--- src/rtl/spi_ram_bus_bridge.sv ---
// spi_ram_bus_bridge: valid/ready request/response front end for spi_ram_controller, one transaction outstanding.
// Optional one-word read-ahead buffer enabled by defining SPI_RAM_PREFETCH_EN.
module spi_ram_bus_bridge #(
  parameter int DATA_WIDTH_BYTES = 4,
  parameter int ADDR_BITS = 16
) (
  input  logic                          clk,
  input  logic                          rst,
  input  logic                          req_valid,
  output logic                          req_ready,
  input  logic                          req_write,
  input  logic [ADDR_BITS-1:0]          req_addr,
  input  logic [DATA_WIDTH_BYTES*8-1:0] req_wdata,
  output logic                          rsp_valid,
  input  logic                          rsp_ready,
  output logic [DATA_WIDTH_BYTES*8-1:0] rsp_rdata,
  output logic [ADDR_BITS-1:0]          ctrl_addr,
  output logic [DATA_WIDTH_BYTES*8-1:0] ctrl_wdata,
  output logic                          ctrl_start_read,
  output logic                          ctrl_start_write,
  input  logic [DATA_WIDTH_BYTES*8-1:0] ctrl_rdata,
  input  logic                          ctrl_busy
);
  localparam int DW = DATA_WIDTH_BYTES * 8;
  localparam logic [2:0] IDLE = 3'd0, ISSUE = 3'd1, WAIT = 3'd2, RESP = 3'd3;
`ifdef SPI_RAM_PREFETCH_EN
  localparam logic [2:0] PF_ISSUE = 3'd4, PF_WAIT = 3'd5;
  localparam logic [ADDR_BITS-1:0] STEP = ADDR_BITS'(DATA_WIDTH_BYTES);
`endif
  logic [2:0] state_q, state_d;
  logic wr_q, wr_d;
  logic [ADDR_BITS-1:0] addr_q, addr_d;
  logic [DW-1:0] wdata_q, wdata_d, rdata_q, rdata_d;
`ifdef SPI_RAM_PREFETCH_EN
  logic pf_valid_q, pf_valid_d;
  logic [ADDR_BITS-1:0] pf_tag_q, pf_tag_d;
  logic [DW-1:0] pf_data_q, pf_data_d;
  logic [ADDR_BITS-1:0] diff_up, diff_dn;
  logic overlap, hit;
  // modular distance in both directions catches overlap across the address wrap
  assign diff_up = req_addr - pf_tag_q;
  assign diff_dn = pf_tag_q - req_addr;
  assign overlap = pf_valid_q && (diff_up < STEP || diff_dn < STEP);
  assign hit = pf_valid_q && !req_write && req_addr == pf_tag_q;
  assign ctrl_start_read = (state_q == ISSUE && !wr_q) || state_q == PF_ISSUE;
`else
  assign ctrl_start_read = state_q == ISSUE && !wr_q;
`endif
  assign ctrl_start_write = state_q == ISSUE && wr_q;
  assign req_ready = state_q == IDLE;
  assign rsp_valid = state_q == RESP;
  assign rsp_rdata = rdata_q;
  assign ctrl_addr = addr_q;
  assign ctrl_wdata = wdata_q;
  always_comb begin
    state_d = state_q;
    wr_d = wr_q;
    addr_d = addr_q;
    wdata_d = wdata_q;
    rdata_d = rdata_q;
`ifdef SPI_RAM_PREFETCH_EN
    pf_valid_d = pf_valid_q;
    pf_tag_d = pf_tag_q;
    pf_data_d = pf_data_q;
`endif
    case (state_q)
      IDLE: if (req_valid) begin
        wr_d = req_write;
        addr_d = req_addr;
        wdata_d = req_wdata;
        state_d = ISSUE;
`ifdef SPI_RAM_PREFETCH_EN
        if (req_write && overlap) pf_valid_d = 1'b0;
        if (hit) begin
          rdata_d = pf_data_q;
          state_d = RESP;
        end
`endif
      end
      ISSUE: state_d = WAIT;
      WAIT: if (!ctrl_busy) begin
        rdata_d = wr_q ? rdata_q : ctrl_rdata;
        state_d = RESP;
      end
      RESP: if (rsp_ready) begin
`ifdef SPI_RAM_PREFETCH_EN
        state_d = wr_q ? IDLE : PF_ISSUE;
        addr_d = wr_q ? addr_q : addr_q + STEP;
`else
        state_d = IDLE;
`endif
      end
`ifdef SPI_RAM_PREFETCH_EN
      PF_ISSUE: state_d = PF_WAIT;
      PF_WAIT: if (!ctrl_busy) begin
        pf_valid_d = 1'b1;
        pf_tag_d = addr_q;
        pf_data_d = ctrl_rdata;
        state_d = IDLE;
      end
`endif
      default: state_d = IDLE;
    endcase
  end
  always_ff @(posedge clk or posedge rst) begin
    if (rst) begin
      state_q <= IDLE;
      wr_q <= 1'b0;
      addr_q <= '0;
      wdata_q <= '0;
      rdata_q <= '0;
`ifdef SPI_RAM_PREFETCH_EN
      pf_valid_q <= 1'b0;
      pf_tag_q <= '0;
      pf_data_q <= '0;
`endif
    end else begin
      state_q <= state_d;
      wr_q <= wr_d;
      addr_q <= addr_d;
      wdata_q <= wdata_d;
      rdata_q <= rdata_d;
`ifdef SPI_RAM_PREFETCH_EN
      pf_valid_q <= pf_valid_d;
      pf_tag_q <= pf_tag_d;
      pf_data_q <= pf_data_d;
`endif
    end
  end
endmodule

--- config.mk ---
export PLATFORM = asap7
export DESIGN_NAME = spi_ram_bus_bridge
export DESIGN_NICKNAME = d
export VERILOG_FILES = /design/src/rtl/spi_ram_bus_bridge.sv
export SDC_FILE = /design/constraint.sdc
export NUM_CORES = 1
export LEC_CHECK = 0
export ABC_CLOCK_PERIOD_IN_PS = 315
export BUFFER_PORTS_ARGS = -buffer_cell BUFx2_ASAP7_75t_R
export CORE_MARGIN = 1
export CORE_UTILIZATION = 50
export CORNER = TC
export CTS_BUF_LIST = BUFx8_ASAP7_75t_R BUFx16f_ASAP7_75t_R
export DETAILED_ROUTE_END_ITERATION = 16
export PLACE_DENSITY = 0.83
export SKIP_LAST_GASP = 1
export SLEW_MARGIN = 20
export SYNTH_ARGS = -nofsm -noshare
export SYNTH_HDL_FRONTEND = slang
export SYNTH_SLANG_ARGS = --single-unit
--- constraint.sdc ---
# times in ps, capacitances in fF
create_clock -name clk -period 315 [get_ports clk]
set_input_delay 31.5 -clock clk [delete_from_list [all_inputs] [get_ports clk]]
set_output_delay 31.5 -clock clk [all_outputs]
set_load 1 [all_outputs]
==> results by group, run 1 <==
Logic synthesis
  • Syn. warnings: 1
  • Fraction of registers with async set/reset: 100.0%
  • Top post-synthesis cells by area: DFFASRHQNx1, OA21x2, NAND2x1
  • Synth top area share: 57.21%
  • Count of state elements after synthesis: 83
  • Syn Std Cell Area: 55.00 µm²
  • Yosys top cell by area: DFFASRHQNx1
  • Main flop type after synthesis: DFFASRHQNx1
  • Yosys cell types: 19
  • Post-synthesis cell count: approximately 370
  • Post-synthesis sequential area ratio: a little under three fifths
  • Avg Cell Area, Syn: 0.1494 µm²

Layout
  • Final Net Count: 740
  • Syn-to-layout area delta: 40.16%
  • Fillers: 527
  • Commonest non-fill, non-tap cell in the layout: BUFx2
  • Share of cells above drive strength 1: 48.86%
  • Commonest non-fill, non-tap cells in the layout: BUFx2, INVx1, DFFASRHQNx1, TIEHIx1, OA21x2
  • Design area: approximately 77 µm²
  • Antenna Diode Count: 0
  • Layout Utilization: 72.09%

Timing
  • Final setup TNS: 0 ps
  • Final hold vios: 0
  • Rel. slew slack: 37.30%
  • Clock skew: approximately 3.3 ps
  • Fmax: 3504 MHz
  • Crit path time final: 285.4 ps
  • Fin crit share: about nine tenths
  • Pins Over Slew Limit: 0
  • Measured slew at the worst slew-check pin: 200.7 ps
  • Final Setup Violations: 0
  • RSZ-0062 raised after global routing: no

Routing
  • DRT iter0 DRCs: 112
  • TritonRoute pass-1 iters: 3
  • Final ANT Viol Nets: 0
  • WL per Instance: 1.698 µm
  • Drt drc: 0
  • Vias: 4,363
  • Detailed Route WL: 1.248 mm
  • Vias per cell: 5.936

Floorplanning
  • Cell row count: 38
  • CORE AREA: between 100 and 150 µm²
  • Die area: 155.9 µm²
  • Die W: around 12 µm
  • Die height: between 10 and 15 µm
  • Initial core utilization: 51.43%
  • Ports: 170

Place
  • Input/output buffers: around 170
  • Detailed placer's ending HPWL: 879 µm
  • GP Congestion: 0.5580
  • Dpl cell area: 71.54 µm²

Hold path
  • Worst Hold Path EP: ctrl_wdata[12]
  • HP Class: in -> reg
  • Worst hold path depth: 2
  • HP Start: req_wdata[12]

Global route
  • Vias in the first global route: 4,087
  • First-pass GRT wire length: approximately 1.9 mm
  • Largest net degree at the start of global routing: 100
  • Total GRT Usage: roughly a tenth
  • Total gr overflow: 0

CTS
  • Clock buffer depth: 2
  • Setup bufs post-CTS: 0
  • Clock-pin slew on the worst setup and hold paths: approximately 16 ps
  • Clk Latency, worst-skew pair: 53 ps
  • Sink Count: 83
  • TritonCTS Buffers: 9
  • H-tree depth: 3
  • CTS tree: built
  • Clock Tree Root: BUFx8

Setup path
  • Startpoint types: flip-flop
  • Biggest cell delay along the critical path: 90 ps
  • WS Path Type: reg -> reg
  • Worst path required time: 349 ps
  • Cell family with most CP delay: flip-flops
  • Sequence of cells on the critical path: NAND3x2 -> BUFx10 -> OA21x2
  • Buffers & Inverters on Critical Path: 1
  • Slowest CP cell: DFFASRHQNx1
  • Worst Reg-to-Reg Cells: 3
  • Crit-path max FO: about 100
  • Reg2reg start: state_q[0]
  • R2R Setup Slk: 30 ps
  • CP arrival: 319 ps
  • Worst R2R End: ctrl_wdata[10]
  • Worst Setup End Kind: flip-flop

Power
  • Total power: 1.548 mW
  • VDD IR max: 0.008479 V
  • P per Cell Area: around 20,000 nW/µm²
  • Leak Pwr: 52.53 nW

Status
  • Run status: finished, final reports clean

Job
  • Max_cap viols: 0
## synthesized netlist by cell type (2+ instances only)
cell,count
AND3x1,2
BUFx6f,2
BUFx3,9
INVx1,84
DFFASRHQNx1,83
OR5x1,32
BUFx2,15
NAND2x1,49
OA21x2,82
## registers in the layout, indices dropped and copies added (netlist names)
name and cells:
state_q 2, ctrl_addr 16, ctrl_wdata 32, rsp_rdata 32, wr_q 1
## repair_timing
action                                  4_1_cts  5_1_grt
resized for setup                             0        0
hold endpoints to repair                     11       34
endpoints found under the setup margin        0        0
hold buffers                                 11       34
## worst reg2reg max path, delay by kind of cell (launching register included)
| kind | cells | stage delay (ps) |
|---|---|---|
| simple gates | 1 | 31 |
| compound gates | 1 | 107 |
| buf+inv | 1 | 38 |
| flops | 1 | 90 |
## kinds of logic after synthesis
| group | share of synthesized area (%) |
|---|---|
| AOI/OAI and AO/OA | 15.64 |
| other | 0.07953 |
| and+or+nand+nor | 16.09 |
| DFF | 57.21 |
| buffers and inverters | 10.98 |
## worst max-delay path by stage
| stage | startpoint | slack [ps] | depth (start not counted) | endpoint |
|---|---|---|---|---|
| CTS | state_q[1] | 28 | 3 | ctrl_start_read |
| floorplan | rst | 66 | 1 | ctrl_addr[0] |
| finish | state_q[0] | 30 | 3 | ctrl_wdata[10] |
| global placement | state_q[0] | 74 | 3 | ctrl_wdata[12] |
| global route | state_q[1] | 18 | 3 | ctrl_start_read |
| detailed placement | state_q[0] | 68 | 3 | ctrl_wdata[9] |
## through the flow
stage                     setup WS [ps]  instances  hold WS, ps
after detailed placement          68.12        674        47.34
after CTS                         28.41        701      0.06845
after global routing              18.49        735     -0.08479
final                             29.64        735        2.500
after global placement            74.12        674        46.92
after floorplan                   66.23        450        27.85
## metal layers
layer  routed length [µm]  up-vias  part of all wire, %  track usage [%]
M1                      -     1667                    -                -
M4                    137      123                   11            3.194
M7                      0        -                    0                0
M6                      0        0                    0                0
M5                    136        0                   11            5.631
M3                    593      345                   48            18.44
M2                    380     2228                   30            19.34
## report_power, final
| group | internal (mW) | switching, mW |
|---|---|---|
| Combinational | 0.372 | 0.309 |
| Clock | 0.124 | 0.108 |
| Sequential | 0.544 | 0.0915 |
| Total | 1.04 | 0.508 |
## area by class of cell
| type | count | area [µm²] | area share, % |
|---|---|---|---|
| Sequential cell | 83 | 31.46 | 40.82 |
| Clock inverter | 5 | 0.3353 | 0.4350 |
| Multi-Input combinational cell | 172 | 17.45 | 22.64 |
| Tap cell | 76 | 2.216 | 2.875 |
| Timing Repair Buffer | 220 | 16.30 | 21.15 |
| Inverter | 85 | 3.762 | 4.880 |
| Tie cell | 83 | 3.630 | 4.710 |
| Clock buffer | 11 | 1.925 | 2.497 |
(Power assumes the default switching activity.)
==> inputs of run 2 (changes only) <==
--- a/config.mk
+++ b/config.mk
@@ -7,6 +7,7 @@
 export LEC_CHECK = 0
 export ABC_CLOCK_PERIOD_IN_PS = 315
 export BUFFER_PORTS_ARGS = -buffer_cell BUFx2_ASAP7_75t_R
+export CORE_ASPECT_RATIO = 1.5
 export CORE_MARGIN = 1
 export CORE_UTILIZATION = 50
 export CORNER = TC
==> run 2 against run 1 <==
Effect of this change: critical endpoint is now ctrl_start_read; sequential cell count unchanged; largest power group unchanged; via count increased by 3.5%; wire length increased by 5.3%; largest cell class unchanged; setup slack improved by 1.7 ps; clock power decreased by 9.1%; global-route usage increased by 0.58 points; power decreased by 0.47%; cell count increased by 2.6%.
==> results by group, run 2 (same netlist as run 1, synthesis figures left out) <==
Setup path
  • Startpoint types: flip-flop (unchanged)
  • Worst path required time: 284 ps (was 349 ps)
  • WS Path Type: reg -> out (was reg -> reg)
  • Worst Setup End Kind: output port (was flip-flop)
  • Worst R2R End: ctrl_wdata[18] (was ctrl_wdata[10])
  • Crit-path max FO: 35 (was 99)
  • Reg2reg start: state_q[0] (unchanged)
  • R2R Setup Slk: 55 ps (was 30 ps)
  • CP arrival: 252 ps (was 319 ps)
  • Worst Reg-to-Reg Cells: 3 (unchanged)

Power
  • P per Cell Area: 19,850 nW/µm² (was 20,080 nW/µm²)
  • VDD IR max: 0.004740 V (was 0.008479 V)
  • Leak Pwr: 52.86 nW (was 52.53 nW)

Routing
  • Final ANT Viol Nets: 0 (unchanged)
  • Vias: 4,516 (was 4,363)
  • TritonRoute pass-1 iters: 3 (unchanged)
  • Vias per cell: 5.989 (was 5.936)
  • Drt drc: 0 (unchanged)
  • WL per Instance: 1.743 µm (was 1.698 µm)
  • Detailed Route WL: 1.314 mm (was 1.248 mm)
  • DRT iter0 DRCs: 102 (was 112)

Place
  • Detailed placer's ending HPWL: 974.7 µm (was 879 µm)
  • Post-place setup slack: 66.66 ps (was 68.12 ps)
  • GP Congestion: 0.5500 (was 0.5580)
  • Input/output buffers: 169 (unchanged)

Layout
  • Commonest non-fill, non-tap cell in the layout: BUFx2 (unchanged)
  • Share of cells above drive strength 1: 49.09% (was 48.86%)
  • Multi-input logic area: 17.45 µm² (unchanged)
  • Commonest non-fill, non-tap cells in the layout: BUFx2, INVx1, DFFASRHQNx1, TIEHIx1, OA21x2 (unchanged)
  • Syn-to-layout area delta: 41.14% (was 40.16%)
  • Antenna Diode Count: 0 (unchanged)
  • Final Net Count: 742 (was 740)
  • Sequential cell area: 31.46 µm² (unchanged)
  • Fillers: 551 (was 527)

Global route
  • Total gr overflow: 0 (unchanged)
  • Total GRT Usage: 9.985% (was 9.404%)
  • Vias in the first global route: 4,211 (was 4,087)
  • Largest net degree at the start of global routing: 46 (was 100)
  • First-pass GRT wire length: 2.014 mm (was 1.875 mm)

Floorplanning
  • CORE AREA: 108.3 µm² (was 106.9 µm²)
  • Die height: 14.85 µm (was 12.49 µm)
  • Ports: 170 (unchanged)
  • Die area: 156.8 µm² (was 155.9 µm²)
  • Die W: 10.56 µm (was 12.49 µm)
  • Initial core utilization: 50.79% (was 51.43%)
  • Cell row count: 47 (was 38)

Hold path
  • HP Class: in -> reg (unchanged)
  • Worst hold path depth: 2 (unchanged)
  • HP Start: req_addr[13] (was req_wdata[12])
  • Worst Hold Path EP: ctrl_addr[13] (was ctrl_wdata[12])

CTS
  • Clock-pin slew on the worst setup and hold paths: 16 ps (about the same)
  • Sink Count: 83 (unchanged)
  • Setup bufs post-CTS: 0 (unchanged)
  • Clock buffer depth: 2 (unchanged)
  • CTS tree: built (unchanged)
  • H-tree depth: 3 (unchanged)
  • TritonCTS Buffers: 9 (unchanged)
  • Clock Tree Root: BUFx8 (unchanged)
  • Clk Latency, worst-skew pair: 53 ps (about the same)

Timing
  • Final setup TNS: 0 ps (unchanged)
  • Fin crit share: 90.04% (was 90.59%)
  • Rel. slew slack: 65.73% (was 37.30%)
  • Crit path time final: 283.6 ps (was 285.4 ps)
  • Measured slew at the worst slew-check pin: 109.7 ps (was 200.7 ps)
  • Pins Over Slew Limit: 0 (unchanged)
  • Final setup margin: 31.37 ps (was 29.64 ps)
  • Clock skew: 2.891 ps (was 3.256 ps)
  • Fmax: 3526 MHz (was 3504 MHz)
  • Final hold vios: 0 (unchanged)
  • Fin Hold WS: 1.756 ps (was 2.500 ps)
  • RSZ-0062 raised after global routing: no (unchanged)
  • Final Setup Violations: 0 (unchanged)

Status
  • Run status: finished, final reports clean (unchanged)

Job
  • Max_cap viols: 0 (unchanged)
==> run 2: changes by cell type in the layout (fill, tap and decap cells not counted), sizes merged <==
cell,previous run,this run
INV,90,91
==> run 2: area by class of cell <==
type,count,area share [%]
Multi-Input combinational cell,172,22.48
Tie cell,83,4.677
Tap cell,94,3.531
Inverter,85,4.846
Sequential cell,83,40.53
Timing Repair Buffer,222,21.39
Clock inverter,6,0.5071
Clock buffer,9,2.029
==> run 2: power breakdown <==
| part | switching [mW] | internal, mW | total (mW) |
|---|---|---|---|
| registers | 0.0913 | 0.544 | 0.635 |
| logic | 0.319 | 0.377 | 0.696 |
| clock network | 0.107 | 0.103 | 0.210 |
==> run 2: routing by layer <==
metal | wire length, µm | vias to the layer above | part of all wire, % | track usage [%]
M7 | 0 | - | 0 | 0
M6 | 0 | 0 | 0 | 0
M5 | 117 | 0 | 8.9 | 6.515
M4 | 141 | 109 | 11 | 4.153
M3 | 656 | 361 | 50 | 19.59
M2 | 398 | 2376 | 30 | 19.08
M1 | - | 1670 | - | -
==> run 2: per-stage QoR <==
step	total power, mW	instances	util (%)	cell area (µm²)
2_1_floorplan	1.110	450	-	58.58
3_3_place_gp	1.313	695	66.91	72.45
3_5_place_dp	1.325	695	66.91	72.45
4_1_cts	1.536	721	69.47	75.22
5_1_grt	1.596	754	71.69	77.62
6_report	1.541	754	71.69	77.62
==> run 2: how the worst max path moves through the flow <==
stage	from	to	slack [ps]	depth (start not counted)
after floorplan	rst	ctrl_addr[0]	66	1
after global placement	state_q[0]	ctrl_addr[13]	71	3
after detailed placement	state_q[0]	ctrl_addr[13]	67	3
after CTS	state_q[0]	ctrl_start_read	30	3
after global routing	state_q[0]	ctrl_start_write	23	3
final	state_q[0]	ctrl_start_read	31	3
==> run 2: repair_timing <==
item	in CTS	in global routing
hold buffers	11	33
endpoints found under the hold margin	28	33
resized for setup	0	0
==> run 2: critical path: stages (launching register included) <==
cell and delay [ps]:
DFFASRHQNx1 90, INVx3 53, AND3x1 33, BUFx2 20
==> inputs of run 3 (changes only) <==
--- a/config.mk
+++ b/config.mk
@@ -13,7 +13,7 @@
 export CORNER = TC
 export CTS_BUF_LIST = BUFx8_ASAP7_75t_R BUFx16f_ASAP7_75t_R
 export DETAILED_ROUTE_END_ITERATION = 16
-export PLACE_DENSITY = 0.83
+export PLACE_DENSITY = 0.79
 export SKIP_LAST_GASP = 1
 export SLEW_MARGIN = 20
 export SYNTH_ARGS = -nofsm -noshare
==> run 3 against run 2 <==
Effect of this change: die area unchanged; maximum frequency up 0.36%; sequential cell count unchanged; power about the same; critical path depth unchanged; clock power up 2%; critical path type unchanged; critical endpoint unchanged.
==> results by group, run 3 (same netlist as run 1, synthesis figures left out) <==
Hold path
  • HP Class: in -> async (was in -> reg)

Place
  • GP Congestion: 0.5577 (was 0.5500)
  • Dpl cell area: 72.16 µm² (was 72.45 µm²)
  • Detailed placer's ending HPWL: 942.5 µm (was 974.7 µm)
  • Input/output buffers: 169 (unchanged)

Power
  • Leak Pwr: 52.16 nW (was 52.86 nW)
  • VDD IR max: 0.005400 V (was 0.004740 V)
  • P per Cell Area: 19,950 nW/µm² (was 19,850 nW/µm²)

Floorplanning
  • CORE AREA: 108.3 µm² (unchanged)
  • Ports: 170 (unchanged)
  • Initial core utilization: 50.79% (unchanged)
  • Die area: 156.8 µm² (unchanged)
  • Die W: 10.56 µm (unchanged)
  • Cell row count: 47 (unchanged)
  • Die height: 14.85 µm (unchanged)

CTS
  • Clk Latency, worst-skew pair: 52 ps (was 53 ps)
  • Clock-pin slew on the worst setup and hold paths: 16 ps (about the same)
  • Cts repair resizes: 0 (unchanged)
  • H-tree depth: 3 (unchanged)
  • Clock buffer depth: 2 (unchanged)
  • Setup bufs post-CTS: 0 (unchanged)
  • CTS Hold Bufs: 8 (was 11)
  • TritonCTS Buffers: 9 (unchanged)
  • Sink Count: 83 (unchanged)
  • CTS tree: built (unchanged)
  • Clock Tree Root: BUFx8 (unchanged)

Setup path
  • Cell family with most CP delay: flip-flops (unchanged)
  • Biggest cell delay along the critical path: 90 ps (about the same)
  • Slowest CP cell: DFFASRHQNx1 (unchanged)
  • Startpoint types: flip-flop (unchanged)
  • CP arrival: 251 ps (was 252 ps)
  • Buffers & Inverters on Critical Path: 2 (unchanged)
  • Worst path required time: 284 ps (about the same)
  • Worst Setup End Kind: output port (unchanged)
  • Crit-path max FO: 35 (unchanged)
  • Sequence of cells on the critical path: INVx3 -> AND3x1 -> BUFx2 (unchanged)
  • WS Path Type: reg -> out (unchanged)

Global route
  • M4 usage: 4.360% (was 4.153%)
  • Grt M3 use: 18.48% (was 19.59%)
  • Largest net degree at the start of global routing: 100 (was 46)
  • M2 Usage GRT: 19.66% (was 19.08%)
  • Total gr overflow: 0 (unchanged)
  • Total GRT Usage: 9.666% (was 9.985%)
  • GR peak layer: M2 (was M3)
  • First-pass GRT wire length: 1.957 mm (was 2.014 mm)
  • Vias in the first global route: 4,139 (was 4,211)

Layout
  • Fillers: 572 (was 551)
  • Commonest non-fill, non-tap cells in the layout: BUFx2, INVx1, DFFASRHQNx1, TIEHIx1, OA21x2 (unchanged)
  • Syn-to-layout area delta: 40.46% (was 41.14%)
  • Design area: 77.24 µm² (was 77.62 µm²)
  • Final Net Count: 738 (was 742)
  • Commonest non-fill, non-tap cell in the layout: BUFx2 (unchanged)
  • Sequential cell area: 31.46 µm² (unchanged)
  • Antenna Diode Count: 0 (unchanged)
  • Share of cells above drive strength 1: 48.32% (was 49.09%)
  • Multi-input logic area: 17.45 µm² (unchanged)

Routing
  • Vias per cell: 5.973 (was 5.989)
  • Final ANT Viol Nets: 0 (unchanged)
  • TritonRoute pass-1 iters: 4 (was 3)
  • WL per Instance: 1.731 µm (was 1.743 µm)
  • Detailed Route WL: 1.298 mm (was 1.314 mm)
  • Drt drc: 0 (unchanged)
  • Vias: 4,480 (was 4,516)
  • DRT iter0 DRCs: 192 (was 102)

Status
  • Run status: finished, final reports clean (unchanged)

Timing
  • Measured slew at the worst slew-check pin: 167.2 ps (was 109.7 ps)
  • Rel. slew slack: 47.74% (was 65.73%)
  • Final setup TNS: 0 ps (unchanged)
  • Fin crit share: 89.72% (was 90.04%)
  • RSZ-0062 raised after global routing: no (unchanged)
  • Final hold vios: 0 (unchanged)
  • Crit path time final: 282.6 ps (was 283.6 ps)
  • Pins Over Slew Limit: 0 (unchanged)
  • Fmax: 3538 MHz (was 3526 MHz)
  • Final Setup Violations: 0 (unchanged)
  • Clock skew: 2.502 ps (was 2.891 ps)

Job
  • Max_cap viols: 0 (unchanged)
-- run 3: worst paths after layout --
kind                                    from              end  slack (ps)  depth (start not counted)
worst max-delay path              state_q[0]  ctrl_start_read          32                          3
worst min-delay path                     rst    rsp_rdata[23]         0.2                          2
worst max register to register    state_q[0]    ctrl_addr[12]          48                          3
worst min register to register  ctrl_addr[2]     ctrl_addr[2]          71                          2
max in group asynchronous                rst   ctrl_wdata[11]         205                          3
min in group clk                req_wdata[0]    ctrl_wdata[0]           2                          2
-- run 3: through the flow --
step	power, mW	std cells	setup slack (ps)	hold WS, ps	util (%)
4_1_cts	1.534	716	30.74	0.03505	69.05
3_3_place_gp	1.308	693	73.57	46.28	66.64
5_1_grt	1.596	750	19.49	0.03655	71.34
2_1_floorplan	1.110	450	66.23	27.85	-
6_report	1.541	750	32.37	0.1745	71.34
3_5_place_dp	1.320	693	72.38	46.52	66.64
-- run 3: layout make-up --
type / count / share of cell area (%)
clock inverters: 5 / 0.3586
clock buffers: 10 / 2.265
inverters: 85 / 4.870
flip-flops and latches: 83 / 40.73
repair buffers: 218 / 20.93
multi-input cells: 172 / 22.59
well taps: 94 / 3.549
tie cells: 83 / 4.700
-- run 3: metal layers --
layer | routed length, µm | vias to the layer above
M3 | 665 | 329
M6 | 0 | 0
M5 | 99 | 0
M2 | 402 | 2392
M1 | - | 1662
M7 | 0 | -
M4 | 130 | 97
-- run 3: worst reg2reg max path, delay by kind of cell (launching register included) --
family,cells,stage delay [ps]
buffers and inverters,1,38
AO/OA/AOI/OAI,1,92
AND/OR/NAND/NOR,1,30
flip-flops,1,90
-- run 3: where the power goes --
group          switching (mW)  leakage, nW  internal (mW)
Combinational           0.319         33.8          0.373
Sequential             0.0909         15.8          0.544
Clock                   0.103         2.62          0.112
